==> config.mk <==
export PLATFORM = asap7
export DESIGN_NAME = alu_share_arb
export DESIGN_NICKNAME = d
export VERILOG_FILES = /design/src/rtl/alu_pkg.sv /design/src/rtl/rr_pick.sv /design/src/rtl/alu_share_arb.sv
export SDC_FILE = /design/constraint.sdc
export NUM_CORES = 1
export LEC_CHECK = 0
export ABC_AREA = 1
export ABC_CLOCK_PERIOD_IN_PS = 330
export BUFFER_PORTS_ARGS = -buffer_cell BUFx4_ASAP7_75t_R
export CAP_MARGIN = 5
export CORE_UTILIZATION = 30
export CORNER = BC
export DETAILED_ROUTE_END_ITERATION = 12
export PLACE_DENSITY = 0.54
export SYNTH_ARGS = -nofsm -noshare
export SYNTH_HDL_FRONTEND = slang
export SYNTH_SLANG_ARGS = --single-unit
export TNS_END_PERCENT = 20
==> constraint.sdc <==
# times in ps, capacitances in fF
create_clock -name clk -period 330 [get_ports clk]
set_input_delay 16.5 -clock clk [delete_from_list [all_inputs] [get_ports clk]]
set_output_delay 16.5 -clock clk [all_outputs]
set_load 1 [all_outputs]
==> src/rtl/alu_pkg.sv <==
// Shared constants, opcode set, legality check and arbiter state type for alu_share_arb.
package alu_pkg;

  localparam int ALU_DATA_W = 32;
  localparam int ALU_OP_W   = 5;

  localparam logic [ALU_OP_W-1:0] OP_ADD  = 5'd1;
  localparam logic [ALU_OP_W-1:0] OP_SUB  = 5'd2;
  localparam logic [ALU_OP_W-1:0] OP_AND  = 5'd5;
  localparam logic [ALU_OP_W-1:0] OP_OR   = 5'd6;
  localparam logic [ALU_OP_W-1:0] OP_XOR  = 5'd7;
  localparam logic [ALU_OP_W-1:0] OP_NOR  = 5'd8;
  localparam logic [ALU_OP_W-1:0] OP_SLL  = 5'd9;
  localparam logic [ALU_OP_W-1:0] OP_SRL  = 5'd10;
  localparam logic [ALU_OP_W-1:0] OP_SRA  = 5'd11;
  localparam logic [ALU_OP_W-1:0] OP_SLT  = 5'd12;
  localparam logic [ALU_OP_W-1:0] OP_SLTU = 5'd13;
  localparam logic [ALU_OP_W-1:0] OP_LUI  = 5'd14;
  localparam logic [ALU_OP_W-1:0] OP_MUL  = 5'd15;
  localparam logic [ALU_OP_W-1:0] OP_MULH = 5'd16;

  typedef enum logic [1:0] {IDLE, EXEC, RESP} arb_state_e;

  function automatic logic is_legal_aluop(input logic [ALU_OP_W-1:0] op);
    case (op)
      OP_ADD, OP_SUB, OP_AND, OP_OR, OP_XOR, OP_NOR, OP_SLL, OP_SRL,
      OP_SRA, OP_SLT, OP_SLTU, OP_LUI, OP_MUL, OP_MULH: return 1'b1;
      default: return 1'b0;
    endcase
  endfunction

endpackage

==> src/rtl/rr_pick.sv <==
// Combinational round-robin picker: first asserted request at or after ptr, wrapping.
module rr_pick #(
  parameter  int NUM_REQ = 4,
  localparam int ID_W    = $clog2(NUM_REQ)
) (
  input  logic [NUM_REQ-1:0] req,
  input  logic [ID_W-1:0]    ptr,
  output logic [NUM_REQ-1:0] gnt,
  output logic [ID_W-1:0]    idx,
  output logic               any
);

  int              k;
  logic [ID_W-1:0] k_idx;

  // Walk offsets from farthest to nearest so the nearest hit overwrites the rest.
  always_comb begin
    gnt   = '0;
    idx   = '0;
    any   = |req;
    k     = 0;
    k_idx = '0;
    for (int off = NUM_REQ - 1; off >= 0; off--) begin
      k     = (int'(ptr) + off) % NUM_REQ;
      k_idx = ID_W'(k);
      if (req[k_idx]) begin
        gnt        = '0;
        gnt[k_idx] = 1'b1;
        idx        = k_idx;
      end
    end
  end

endmodule

==> src/rtl/alu_share_arb.sv <==
// Round-robin sharing of one combinational ALU among NUM_REQ requesters.
// Optional per-requester grant counters when ALU_ARB_STATS_EN is defined.
module alu_share_arb
  import alu_pkg::*;
#(
  parameter  int NUM_REQ = 4,
  parameter  int DATA_W  = ALU_DATA_W,
  parameter  int OP_W    = ALU_OP_W,
  localparam int ID_W    = $clog2(NUM_REQ)
) (
  input  logic                      clk,
  input  logic                      rst_n,
  input  logic [NUM_REQ-1:0]        req_valid,
  output logic [NUM_REQ-1:0]        req_ready,
  input  logic [NUM_REQ*DATA_W-1:0] req_in_1,
  input  logic [NUM_REQ*DATA_W-1:0] req_in_2,
  input  logic [NUM_REQ*OP_W-1:0]   req_aluop,
  output logic [DATA_W-1:0]         alu_in_1,
  output logic [DATA_W-1:0]         alu_in_2,
  output logic [OP_W-1:0]           alu_aluop,
  input  logic [DATA_W-1:0]         alu_out,
  output logic                      rsp_valid,
  input  logic                      rsp_ready,
  output logic [DATA_W-1:0]         rsp_data,
  output logic [ID_W-1:0]           rsp_id,
  output logic                      rsp_err,
  output logic                      busy
`ifdef ALU_ARB_STATS_EN
  ,
  output logic [NUM_REQ*16-1:0]     grant_cnt
`endif
);

  arb_state_e        state_q, state_d;
  logic [ID_W-1:0]   rr_ptr_q, rr_ptr_d;
  logic [ID_W-1:0]   id_q, id_d;
  logic [DATA_W-1:0] in1_q, in1_d, in2_q, in2_d;
  logic [OP_W-1:0]   op_q, op_d;
  logic [DATA_W-1:0] rsp_data_q, rsp_data_d;
  logic              rsp_err_q, rsp_err_d;

  logic [DATA_W-1:0] in1_arr [NUM_REQ];
  logic [DATA_W-1:0] in2_arr [NUM_REQ];
  logic [OP_W-1:0]   op_arr  [NUM_REQ];

  logic [NUM_REQ-1:0] pick_gnt;
  logic [ID_W-1:0]    pick_idx;
  logic               pick_any;

  for (genvar gi = 0; gi < NUM_REQ; gi++) begin : g_unpack
    assign in1_arr[gi] = req_in_1[gi*DATA_W +: DATA_W];
    assign in2_arr[gi] = req_in_2[gi*DATA_W +: DATA_W];
    assign op_arr[gi]  = req_aluop[gi*OP_W +: OP_W];
  end

  rr_pick #(.NUM_REQ(NUM_REQ)) u_pick (
    .req (req_valid),
    .ptr (rr_ptr_q),
    .gnt (pick_gnt),
    .idx (pick_idx),
    .any (pick_any)
  );

  always_comb begin
    state_d    = state_q;
    rr_ptr_d   = rr_ptr_q;
    id_d       = id_q;
    in1_d      = in1_q;
    in2_d      = in2_q;
    op_d       = op_q;
    rsp_data_d = rsp_data_q;
    rsp_err_d  = rsp_err_q;
    req_ready  = '0;
    case (state_q)
      IDLE: begin
        if (pick_any) begin
          req_ready = pick_gnt;
          in1_d     = in1_arr[pick_idx];
          in2_d     = in2_arr[pick_idx];
          op_d      = op_arr[pick_idx];
          id_d      = pick_idx;
          state_d   = EXEC;
        end
      end
      EXEC: begin
        // Illegal opcodes still go through the ALU; only the error flag marks them.
        rsp_data_d = alu_out;
        rsp_err_d  = ~is_legal_aluop(ALU_OP_W'(op_q));
        rr_ptr_d   = (id_q == ID_W'(NUM_REQ - 1)) ? '0 : id_q + ID_W'(1);
        state_d    = RESP;
      end
      RESP: begin
        if (rsp_ready) state_d = IDLE;
      end
      default: state_d = IDLE;
    endcase
  end

  always_ff @(posedge clk or negedge rst_n) begin
    if (!rst_n) begin
      state_q    <= IDLE;
      rr_ptr_q   <= '0;
      id_q       <= '0;
      in1_q      <= '0;
      in2_q      <= '0;
      op_q       <= '0;
      rsp_data_q <= '0;
      rsp_err_q  <= 1'b0;
    end else begin
      state_q    <= state_d;
      rr_ptr_q   <= rr_ptr_d;
      id_q       <= id_d;
      in1_q      <= in1_d;
      in2_q      <= in2_d;
      op_q       <= op_d;
      rsp_data_q <= rsp_data_d;
      rsp_err_q  <= rsp_err_d;
    end
  end

  // Operands stay parked on the last latched values; only the opcode is gated.
  assign alu_in_1  = in1_q;
  assign alu_in_2  = in2_q;
  assign alu_aluop = (state_q == EXEC) ? op_q : '0;
  assign rsp_valid = (state_q == RESP);
  assign rsp_data  = rsp_data_q;
  assign rsp_id    = id_q;
  assign rsp_err   = rsp_err_q;
  assign busy      = (state_q != IDLE);

`ifdef ALU_ARB_STATS_EN
  for (genvar gi = 0; gi < NUM_REQ; gi++) begin : g_cnt
    logic [15:0] cnt_q, cnt_d;

    always_comb begin
      cnt_d = cnt_q;
      if (state_q == IDLE && pick_gnt[gi] && cnt_q != 16'hFFFF) cnt_d = cnt_q + 16'd1;
    end

    always_ff @(posedge clk or negedge rst_n) begin
      if (!rst_n) cnt_q <= '0;
      else        cnt_q <= cnt_d;
    end

    assign grant_cnt[gi*16 +: 16] = cnt_q;
  end
`endif

endmodule

---- Word-level counts from Yosys, hierarchy flattened ----
Memories as Yosys holds them, arrays and structs flattened.
Cells that the tools add are included.
storage, ports and cells
  memories kept ........................... 1
  register bits after elaboration ......... 108
  memory bits (read-only) ................. 32
  word-level logic and storage cells ...... 79
  output and inout port bits .............. 110
  input port bits ......................... 315
memories
  name              depth  bits a word  rd ports  clocked after memory_dff  wr ports  line           source
  (name not given)  32     1            1         0                         0         alu_pkg.sv:25  case (op)
operators by class
  equal/unequal tests ..................... 5
  multiplexer cells ....................... 41
  bitwise gates (word level) .............. 2
  reduce and logical (&&, ||, !) cells .... 9
  add/sub/neg operators ................... 4
  $lt $le $gt $ge ......................... 9
operators with widths
  kind                   number
  $bmux W32 S2           2
  $mux W32               4
  $mux W4                6
  $mux W5                3
  $mux W2                7
  $lt A2 B3 Y1 const B   4
  $bmux W5 S2            1
  $mux W1                9
  $bmux W1 S2            4
  $demux W1 S2           4
  $ge A2 B1 Y1 const B   4
  $pmux W2 S3            1
  $add A2 B1 Y2 const B  2
  $add A2 B2 Y2 const B  2
  $eq A2 B2 Y1 const B   2
  $logic_and A1 B1 Y1    4
  $reduce_and A2 Y1      2
  $reduce_or A4 Y1       1
  $ge A3 B3 Y1 const B   1
  $not A2 Y3             1
  $eq A2 B1 Y1 const B   1
  $logic_not A2 Y1       1
  $ne A2 B1 Y1 const B   1
  $ne A2 B2 Y1 const B   1
  other kinds (2)        2

---- Longest topological paths before layout ----
Gate-level depths: netlist of the first run.
  word-level depth ........................ 11
  gate-level depth with buffers ........... 14
  gate-level depth less buffers ........... 11

---- Modules after synthesis ----
A second synthesis of the first run with hierarchy kept.
unflattened totals
  cells, all modules ...................... 1016
  area, all modules ....................... 131.395 µm²
modules (own cells, without submodules)
  module         area each (µm²)  cells an instance  instances  sequential area each (µm²)
  alu_share_arb  124.163          954                1          40.941
  rr_pick        7.232            62                 1          0.000

---- Worst setup path after synthesis of the first run ----
Ideal clock, no wire load.
  kind .................................... register to register
  from .................................... reg rr_ptr_q[0]
  to ...................................... reg in1_q[17], in the netlist alu_in_1[17]
  path slack .............................. 71.8 ps
  arrival ................................. 243.3 ps
  buffers on the path ..................... 3
  period minus slack after synthesis ...... 258.2 ps
  setup time .............................. 14.9 ps
  stages on the path, launching flop included .. 15
  required time ........................... 315.1 ps
  cell sequence ........................... DFFASRHQNx1 > BUFx4f > INVx4 > NAND2x1 > NAND3x1 > NAND2x1 > AND2x2 > INVx3 > OAI21x1 > INVx3 > BUFx6f > BUFx4f > AOI21x1 > NAND2x1 > NAND2x1
on the way
  longest elaborated chain between the ends .. 11
  elaborated cells on any way between the ends .. 19
  those cells by class .................... add/sub (3); mux (15); bitwise (1)
ends and longest elaborated chain
  element                                         line                  source
  start: declaration                              alu_share_arb.sv:35   logic [ID_W-1:0] rr_ptr_q, rr_ptr_d;
  start signal: assignment                        alu_share_arb.sv:111  rr_ptr_q <= rr_ptr_d;
  $add A2 B2 Y2                                   rr_pick.sv:24         k = (int'(ptr) + off) % NUM_REQ;
  $bmux W1 S2                                     rr_pick.sv:26         if (req[k_idx]) begin
  $mux W1 (implied by the code)                   rr_pick.sv:26
  $mux W2 (3 in series)                           rr_pick.sv:26
  $mux W2 *                                       rr_pick.sv:26
  $not A2 Y3 (implied by the code) *              alu_share_arb.sv:78   in1_d = in1_arr[pick_idx];
  $bmux W32 S2 *                                  alu_share_arb.sv:78
  $mux W32 (implied by the code) * (2 in series)  alu_share_arb.sv:78
  end signal: assignment                          alu_share_arb.sv:113  in1_q <= in1_d;
  end: declaration                                alu_share_arb.sv:37   logic [DATA_W-1:0] in1_q, in1_d, in2_q, in2_d;
Every way passes the cells marked *; elsewhere a longest branch is shown, timed or not. The select of a mux whose other input is x is not followed.
A chain may end at the register's enable or synchronous reset.

---- Worst setup path in the final report of the first run ----
  from .................................... reg rr_ptr_q[0]
  to ...................................... reg in1_q[10], in the netlist alu_in_1[10]
The elaborated chain is that of the path after synthesis.

==> results of run 1 <==
==> final timing paths <==
check                              start           end  slack [ps]  cells past startpoint
min in group asynchronous          rst_n  alu_in_1[30]          17                      5
max in group asynchronous          rst_n  alu_in_1[19]         266                      5
hold reg to reg                rsp_id[1]     rsp_id[1]          43                      1
setup reg to reg             rr_ptr_q[0]  alu_in_1[10]           6                     12
hold / removal             req_in_2[114]  alu_in_2[18]           4                      6
setup / recovery             rr_ptr_q[0]  alu_in_1[10]           6                     12
==> area by class of cell <==
class / instances / area (µm²)
Fill cell: 2380 / 206
Timing Repair Buffer: 1045 / 90.3
Multi-Input combinational cell: 701 / 70.9
Sequential cell: 108 / 40.9
Inverter: 320 / 14.1
Tie cell: 108 / 4.72
Tap cell: 154 / 4.49
Clock inverter: 6 / 1.52
Clock buffer: 10 / 1.09
==> per-stage QoR <==
stage / area [µm²] / power [mW] / setup WS [ps] / TNS (ps)
2_1_floorplan: 136 / 4.60 / 71.8 / 0
3_3_place_gp: 182 / 5.61 / 17.3 / 0
3_5_place_dp: 182 / 5.63 / 15.9 / 0
4_1_cts: 212 / 6.47 / 3.16 / 0
5_1_grt: 228 / 6.94 / -0.434 / -0.845
6_report: 228 / 6.62 / 6.31 / 0
==> placed cells by master, fill, tap and decap left out <==
| cell type | n |
|---|---|
| NAND2x1 | 124 |
| INVx5 | 2 |
| BUFx2 | 581 |
| AO221x1 | 1 |
| CKINVDCx5p33 | 2 |
| INVx3 | 1 |
| BUFx10 | 1 |
| NOR2x1 | 143 |
| AOI22x1 | 1 |
| OA211x2 | 1 |
| NOR3x1 | 1 |
| INVx2 | 1 |
| AND2x2 | 5 |
| BUFx12f | 1 |
| TIEHIx1 | 108 |
| AND3x1 | 7 |
| DFFASRHQNx1 | 108 |
| XOR2x2 | 1 |
| BUFx4f | 1 |
| INVx1 | 316 |
| AOI21x1 | 241 |
| CKINVDCx6p67 | 1 |
| OAI22x1 | 2 |
| CKINVDCx8 | 1 |
| BUFx4 | 433 |
| NAND2x2 | 4 |
| OA21x2 | 3 |
| NOR2x2 | 2 |
| AOI211x1 | 2 |
| OR4x1 | 2 |
| BUFx3 | 23 |
| INVx4 | 2 |
| AO21x1 | 118 |
| NAND3x2 | 2 |
| BUFx6f | 14 |
| BUFx8 | 1 |
| OR2x2 | 1 |
| OAI21x1 | 40 |
==> per-layer routing <==
metal,wire [µm],vias to the layer above,GRT usage [%]
M4,450,258,4.60
M3,2150,769,19.3
M1,-,5719,-
M6,0,0,0
M5,245,0,3.79
M7,0,-,0
M2,1670,7251,21.8
==> worst register-to-register path: cells and delay by family (launching register included) <==
kind / cells / stage delay [ps]
buffers and inverters: 3 / 68
AOI/OAI and AO/OA: 6 / 127
and+or+nand+nor: 3 / 52
DFF: 1 / 64
==> power by group <==
part / switching, mW / internal (mW)
clock: 0.203 / 0.0991
sequential: 0.169 / 0.904
combinational: 2.92 / 2.33
total: 3.29 / 3.34
==> state kept, by name, summed over array words and instances, names as in the netlist <==
signal	count
alu_in_1	32
alu_in_2	32
op_q	5
rr_ptr_q	2
rsp_data	32
rsp_err	1
rsp_id	2
state_q	2
==> repair_timing <==
| action | 4_1_cts | 5_1_grt |
|---|---|---|
| hold buffers | 376 | 205 |
| setup buffers | 0 | 4 |
| endpoints found under the setup margin | 0 | 69 |
| gates resized for setup | 0 | 9 |
| hold endpoints to repair | 132 | 67 |
==> logic make-up after synthesis <==
group / after synthesis / synth area share (%)
DFF: 108 / 31.2
xor gates and xnor gates: 1 / 0.122
buffers and inverters: 395 / 15.2
other: 1 / 0.0333
and+or+nand+nor: 291 / 19.6
AOI/OAI and AO/OA: 409 / 33.8
==> impl_metrics.py, run 1 <==
metrics = {
    "synthesis": {
        "syn_avg_cell_area_um2": 0.109,
        "synth.distinct_cells": 29,
        "ys_top_cells_by_area": "DFFASRHQNx1 (31%), AOI21x1 (21%), INVx1 (11%), NOR2x1 (9.7%), NAND2x1 (8.5%)",
        "netlist.area_leader.share_pct": 31.2,
        "synth.most_common_cell": "INVx1",
        "ys.warnings.count": 1,
        "postSynth.asyncResetShare_pct": 100,
        "synth_commonest_cells": "INVx1 (316), AOI21x1 (241), NOR2x1 (145)",
        "synth-seq-cells": 108,
        "synth_cells": 1205,
        "ys_seq_area_share_pct": 31.2,
        "syn_area_um2": 131,
        "yosysTopAreaCell": "DFFASRHQNx1",
        "synthFlopType": "DFFASRHQNx1",
    },
    "setup_path": {
        "path_cells": "BUFx3, OAI21x1, NOR2x1, NOR2x1, NAND2x1, AOI21x1, OAI21x1, BUFx10, AOI21x1, AOI21x1, BUFx2, AOI21x1",
        "timing.critical_path.to_type": "register",
        "arrival_ps": 365,
        "cpMostUsedCell": "AOI21x1",
        "worst-path-max-fanout": 44,
        "crit_slowest_cell": "DFFASRHQNx1",
        "slowest_delay_ps": 64,
        "worstPathRequired_ps": 372,
        "start_kind": "register",
        "critPathBufInv": 3,
        "critical-path-top-delay-family": "compound AO/OA/AOI/OAI gates",
        "worstSetupPathType": "reg2reg",
    },
    "floorplanning": {
        "ios": 425,
        "fp-row-count": 77,
        "fp.dieArea_um2": 526,
        "die_h_um": 22.9,
        "core_um2": 434,
        "initial_core_util_pct": 30.2,
        "die_x_um": 22.9,
    },
    "cts": {
        "tritoncts": "done",
        "clockRootBuffer": "BUFx4",
        "worstSkewPairLatency_ps": 55,
        "htree_levels": 3,
        "clkTransAtPathRegs_ps": 30,
        "numCtsBuffers": 9,
        "clock_sinks": 108,
        "cts_buffer_depth": 2,
    },
    "layout": {
        "n_antenna_cell": 0,
        "nNetsFinal": 2608,
        "syn_to_final_growth_pct": 73.6,
        "fin_util_pct": 52.5,
        "drive_gt1_share_pct": 47.2,
        "instances_no_fill": 2452,
    },
    "placed_design": {
        "routabilityCongestion": 0.551,
        "numPortBuffers": 424,
        "dpl.cell_count": 1851,
        "dp_hpwl_um": 3270,
    },
    "route": {
        "drc": 0,
        "wl_per_cell_um": 1.85,
        "dr.first_iter.drc_count": 185,
        "wl_um": 4520,
        "antenna_left": 0,
        "first_pass_iters": 4,
        "vias": 13997,
        "avgViaCountPerCell": 5.71,
    },
    "grt": {
        "track_usage_pct": 10.1,
        "grt_start_max_net_pins": 74,
        "first_global_vias": 12869,
        "grt_pass1_wl_um": 6710,
        "overflow": 0,
    },
    "timing": {
        "finalCritPeriodShare_pct": 98.1,
        "max_freq_mhz": 3090,
        "finalCriticalPeriod_ps": 324,
        "fin_worst_hold_slack_ps": 4.08,
        "hold_violations": 0,
        "relSlewSlack_pct": 52.5,
        "fin_skew_ps": 4.54,
        "maxSlewViolCount": 0,
        "finalSetupViolations": 0,
        "tightestPinTransition_ps": 152,
    },
    "outcome": {
        "status": "finished, final reports clean",
    },
    "hold_path": {
        "hp-class": "in2reg",
    },
    "job": {
        "cap_violations": 0,
    },
    "power_and_ir_drop": {
        "p_per_area_mw_per_mm2": 29000,
        "p_leak_nw": 121,
        "irDropWorstVdd_mv": 10.1,
    },
}
Power figures use the tool's default switching activity.
==> run 2, diff against run 1 <==
--- a/config.mk
+++ b/config.mk
@@ -12,7 +12,7 @@
 export CORE_UTILIZATION = 30
 export CORNER = BC
 export DETAILED_ROUTE_END_ITERATION = 12
-export PLACE_DENSITY = 0.54
+export PLACE_DENSITY_LB_ADDON = 0.2
 export SYNTH_ARGS = -nofsm -noshare
 export SYNTH_HDL_FRONTEND = slang
 export SYNTH_SLANG_ARGS = --single-unit
==> impl_metrics.py, run 2 (synthesized netlist as in run 1, its figures left out) <==
metrics = {
    "power_and_ir_drop": {
        "p_per_area_mw_per_mm2": 29700,
        "p_sw_share_pct": 48.7,
        "p_comb_share_pct": 79.6,
        "seqPwrFrac_pct": 15.8,
        "p_leak_nw": 120,
        "clkPwrFrac_pct": 4.6,
        "p_sw_mw": 3.29,
        "report.power.total_mw": 6.76,
        "internal-power_mw": 3.47,
        "irDropWorstVdd_mv": 17.6,
    },
    "outcome": {
        "violations": "setup timing",
        "status": "complete, but fails checks",
    },
    "cts": {
        "cts_buffer_depth": 2,
        "worstSkewPairLatency_ps": 55,
        "clkTransAtPathRegs_ps": 27,
        "numCtsBuffers": 9,
        "tritoncts": "done",
        "clockRootBuffer": "BUFx4",
        "clock_sinks": 108,
        "htree_levels": 3,
    },
    "layout": {
        "num-fill-cells": 2350,
        "instances_no_fill": 2437,
        "syn_to_final_growth_pct": 73.0,
        "n_antenna_cell": 0,
        "design_area_um2": 227,
        "mostFrequentLayoutCells": "BUFx2 (566), BUFx4 (433), INVx1 (316), AOI21x1 (241), NOR2x1 (142)",
        "fin_util_pct": 52.3,
        "final_common_cell": "BUFx2",
        "nNetsFinal": 2593,
        "drive_gt1_share_pct": 46.8,
    },
    "route": {
        "first_pass_iters": 4,
        "vias": 13982,
        "antenna_left": 0,
        "wl_per_cell_um": 1.80,
        "avgViaCountPerCell": 5.74,
        "dr.first_iter.drc_count": 207,
        "drc": 0,
        "wl_um": 4390,
    },
    "setup_path": {
        "worstSetupPathType": "reg2reg",
        "arrival_ps": 387,
        "start_kind": "register",
        "ff2ff_setup_slack_ps": -13,
        "worstPathRequired_ps": 373,
        "r2r-start": "rr_ptr_q[0]",
        "rr_worst_depth": 13,
        "cp-endpoint": "op_q[4]",
        "worst-path-max-fanout": 60,
        "path_depth": 13,
        "cpMostUsedCell": "AOI21x1",
        "path_cells": "BUFx6f, INVx4, NAND2x1, AO21x1, NAND2x2, INVx1, NAND2x1, OAI21x1, BUFx24, AOI21x1, AOI21x1, AOI21x1, BUFx2",
        "crit_slowest_cell": "DFFASRHQNx1",
        "timing.critical_path.to_type": "register",
        "slowest_delay_ps": 46,
        "startpoint": "rr_ptr_q[0]",
        "rr_endpoint": "op_q[4]",
        "critical-path-top-delay-family": "compound AO/OA/AOI/OAI gates",
        "critPathBufInv": 5,
    },
    "grt": {
        "track_usage_pct": 9.93,
        "grt_start_max_net_pins": 71,
        "grtUsagem4_pct": 4.00,
        "grt_use_m3_pct": 19.2,
        "top_usage_layer": "M2",
        "grt_pass1_wl_um": 6670,
        "m2_usage_pct": 21.2,
        "first_global_vias": 12990,
        "overflow": 0,
    },
    "floorplanning": {
        "fp.dieArea_um2": 526,
        "initial_core_util_pct": 30.2,
        "fp-row-count": 77,
        "die_x_um": 22.9,
        "core_um2": 434,
        "ios": 425,
        "die_h_um": 22.9,
    },
    "placed_design": {
        "dpl_cell_area_um2": 182,
        "dp_hpwl_um": 3180,
        "numPortBuffers": 424,
        "dpl.cell_count": 1851,
        "preCtsSetupSlack_ps": 16.8,
        "routabilityCongestion": 0.567,
    },
    "timing": {
        "fin_skew_ps": 4.81,
        "fin_worst_hold_slack_ps": 3.50,
        "finalCritPeriodShare_pct": 104,
        "relSlewSlack_pct": 30.3,
        "tightestPinTransition_ps": 223,
        "fin_setup_tns_ps": -139,
        "hold_violations": 0,
        "setup_slack_ps": -13.4,
        "maxSlewViolCount": 0,
        "max_freq_mhz": 2910,
        "finalCriticalPeriod_ps": 343,
        "finalSetupViolations": 16,
    },
    "hold_path": {
        "hp-class": "in2reg",
    },
    "job": {
        "cap_violations": 0,
    },
}
==> run 2: worst min-delay path, stage by stage <==
cell	delay, ps
BUFx4	15
INVx1	7
AOI21x1	7
AOI21x1	8
BUFx2	13
AOI21x1	6
==> run 2: routing by layer <==
metal  routed length [µm]  vias up
M7                      0        -
M6                      0        0
M5                    279        0
M4                    408      277
M3                   2090      771
M2                   1610     7244
M1                      -     5690
==> run 2: power by group through the flow <==
stage	logic [mW]	clock network (mW)	registers, mW
2_1_floorplan	3.53	0	1.06
3_3_place_gp	4.53	0	1.10
3_5_place_dp	4.54	0	1.10
4_1_cts	5.03	0.321	1.09
5_1_grt	5.67	0.335	1.09
6_report	5.38	0.312	1.07
==> run 2: how the worst min path moves through the flow <==
stage,startpoint,to,cells past startpoint
3_5_place_dp,rst_n,alu_in_2[15],1
4_1_cts,req_in_1[21],alu_in_1[21],4
2_1_floorplan,rst_n,alu_in_1[0],0
5_1_grt,req_in_2[14],alu_in_2[14],6
6_report,req_in_1[16],alu_in_1[16],6
3_3_place_gp,rst_n,alu_in_2[27],1
==> run 2: cell type report <==
type / instances / area [µm²] / area share (%)
repair buffers: 1030 / 89.3 / 39.3
multi-input cells: 701 / 70.8 / 31.2
flip-flops and latches: 108 / 40.9 / 18.0
inverters: 320 / 14.1 / 6.22
tie cells: 108 / 4.72 / 2.08
well taps: 154 / 4.49 / 1.98
clock inverters: 6 / 1.78 / 0.783
clock buffers: 10 / 1.15 / 0.507
==> run 2: repair_timing <==
item	in CTS	in global routing
resized for setup	0	4
setup buffers	0	4
hold buffers	375	191
setup endpoints to repair	0	60
endpoints found under the hold margin	147	65
==> run 3, diff against run 2 <==
--- a/config.mk
+++ b/config.mk
@@ -9,7 +9,7 @@
 export ABC_CLOCK_PERIOD_IN_PS = 330
 export BUFFER_PORTS_ARGS = -buffer_cell BUFx4_ASAP7_75t_R
 export CAP_MARGIN = 5
-export CORE_UTILIZATION = 30
+export CORE_UTILIZATION = 44
 export CORNER = BC
 export DETAILED_ROUTE_END_ITERATION = 12
 export PLACE_DENSITY_LB_ADDON = 0.2
==> impl_metrics.py, run 3 (synthesized netlist as in run 1, its figures left out) <==
metrics = {
    "hold_path": {
        "hp-class": "in2async",
    },
    "route": {
        "avgViaCountPerCell": 6.01,
        "drc": 0,
        "wl_per_cell_um": 1.85,
        "wl_um": 3940,
        "vias": 12803,
        "dr.first_iter.drc_count": 190,
        "first_pass_iters": 3,
        "antenna_left": 0,
    },
    "outcome": {
        "status": "complete, but fails checks",
        "violations": "hold timing",
    },
    "setup_path": {
        "worst-path-max-fanout": 70,
        "arrival_ps": 362,
        "worstPathRequired_ps": 371,
        "timing.critical_path.to_type": "register",
        "rr_worst_depth": 13,
        "worstSetupPathType": "reg2reg",
        "start_kind": "register",
    },
    "job": {
        "cap_violations": 0,
    },
    "floorplanning": {
        "die_x_um": 19.3,
        "die_h_um": 19.3,
        "ios": 425,
        "fp.dieArea_um2": 372,
        "fp-row-count": 63,
        "initial_core_util_pct": 44.8,
        "core_um2": 293,
    },
    "timing": {
        "finalCriticalPeriod_ps": 321,
        "rsz0062_at_grt": "false",
        "setup_slack_ps": 9.19,
        "max_freq_mhz": 3120,
        "maxSlewViolCount": 0,
        "finalSetupViolations": 0,
        "fin_skew_ps": 4.95,
        "relSlewSlack_pct": 51.1,
        "fin_worst_hold_slack_ps": -1.88,
        "tightestPinTransition_ps": 156,
        "fin_setup_tns_ps": 0,
        "finalCritPeriodShare_pct": 97.2,
        "hold_violations": 1,
    },
    "layout": {
        "n_antenna_cell": 0,
        "nNetsFinal": 2314,
        "final_common_cell": "BUFx4",
        "drive_gt1_share_pct": 39.2,
        "syn_to_final_growth_pct": 56.5,
        "num-fill-cells": 1618,
        "mostFrequentLayoutCells": "BUFx4 (433), INVx1 (316), BUFx2 (298), AOI21x1 (241), NOR2x1 (145)",
        "multi_input_area_um2": 70.6,
        "register_area_um2": 40.9,
    },
    "grt": {
        "track_usage_pct": 12.8,
        "overflow": 0,
        "first_global_vias": 12751,
        "grt_start_max_net_pins": 109,
        "grt_pass1_wl_um": 6130,
    },
    "cts": {
        "clkTransAtPathRegs_ps": 30,
        "cts_buffer_depth": 2,
        "tritoncts": "done",
        "worstSkewPairLatency_ps": 54,
        "htree_levels": 3,
        "clock_sinks": 108,
        "numCtsBuffers": 9,
        "clockRootBuffer": "BUFx4",
    },
    "placed_design": {
        "numPortBuffers": 424,
        "dp_hpwl_um": 2830,
        "preCtsSetupSlack_ps": 36.5,
        "routabilityCongestion": 0.584,
    },
}
-- run 3: cell type report --
cell class / instances / area share [%]
multi-input cells: 701 / 34.3
repair buffers: 751 / 33.4
flip-flops and latches: 108 / 19.9
inverters: 320 / 6.86
tie cells: 108 / 2.30
well taps: 126 / 1.79
clock inverters: 7 / 0.922
clock buffers: 9 / 0.447
-- run 3: critical path, cell delays in order (launching register included) --
cell and delay (ps):
DFFASRHQNx1 51, BUFx3 22, NAND2x1 22, INVx1 15
AOI22x1 18, NAND2x1 16, AOI21x1 13, OAI21x1 14
BUFx6f 25, AOI21x1 23, OAI21x1 9, BUFx2 17
AOI21x1 8, BUFx2 15
-- run 3: what timing repair did --
item / in CTS / in global routing
setup buffers: 0 / 3
hold endpoints to repair: 108 / 47
hold buffers: 285 / 13
gates resized for setup: 0 / 5
setup endpoints to repair: 0 / 67
-- run 3: routing by layer --
layer	global-route usage, %	wire length (µm)
M2	26.9	1240
M3	25.3	1820
M4	5.87	585
M5	5.06	285
M6	0	0
M7	0	0
-- run 3: worst paths after layout --
| path | startpoint | endpoint | slack [ps] |
|---|---|---|---|
| worst min-delay path | rst_n | alu_in_2[20] | -2 |
| worst max register to register | rr_ptr_q[1] | alu_in_1[25] | 9 |
| worst max-delay path | rr_ptr_q[1] | alu_in_1[25] | 9 |
| max in group asynchronous | rst_n | rsp_data[5] | 231 |
| min in group clk | req_in_1[93] | alu_in_1[29] | 1 |
| worst min register to register | rsp_id[1] | rsp_id[1] | 44 |
-- run 3: metrics by stage --
step / hold WS [ps] / instances / cell area (µm²) / util, %
after floorplan: -0.403 / 1312 / 136 / -
after global placement: 36.9 / 1812 / 180 / 61.6
after detailed placement: 37.0 / 1812 / 180 / 61.6
after CTS: 0.166 / 2113 / 204 / 69.6
after global routing: 0.272 / 2130 / 206 / 70.2
final: -1.88 / 2130 / 206 / 70.2
Power of run 3 is not shown: default switching activity piles up to over one toggle a cycle in this logic, so the estimate is an artifact.
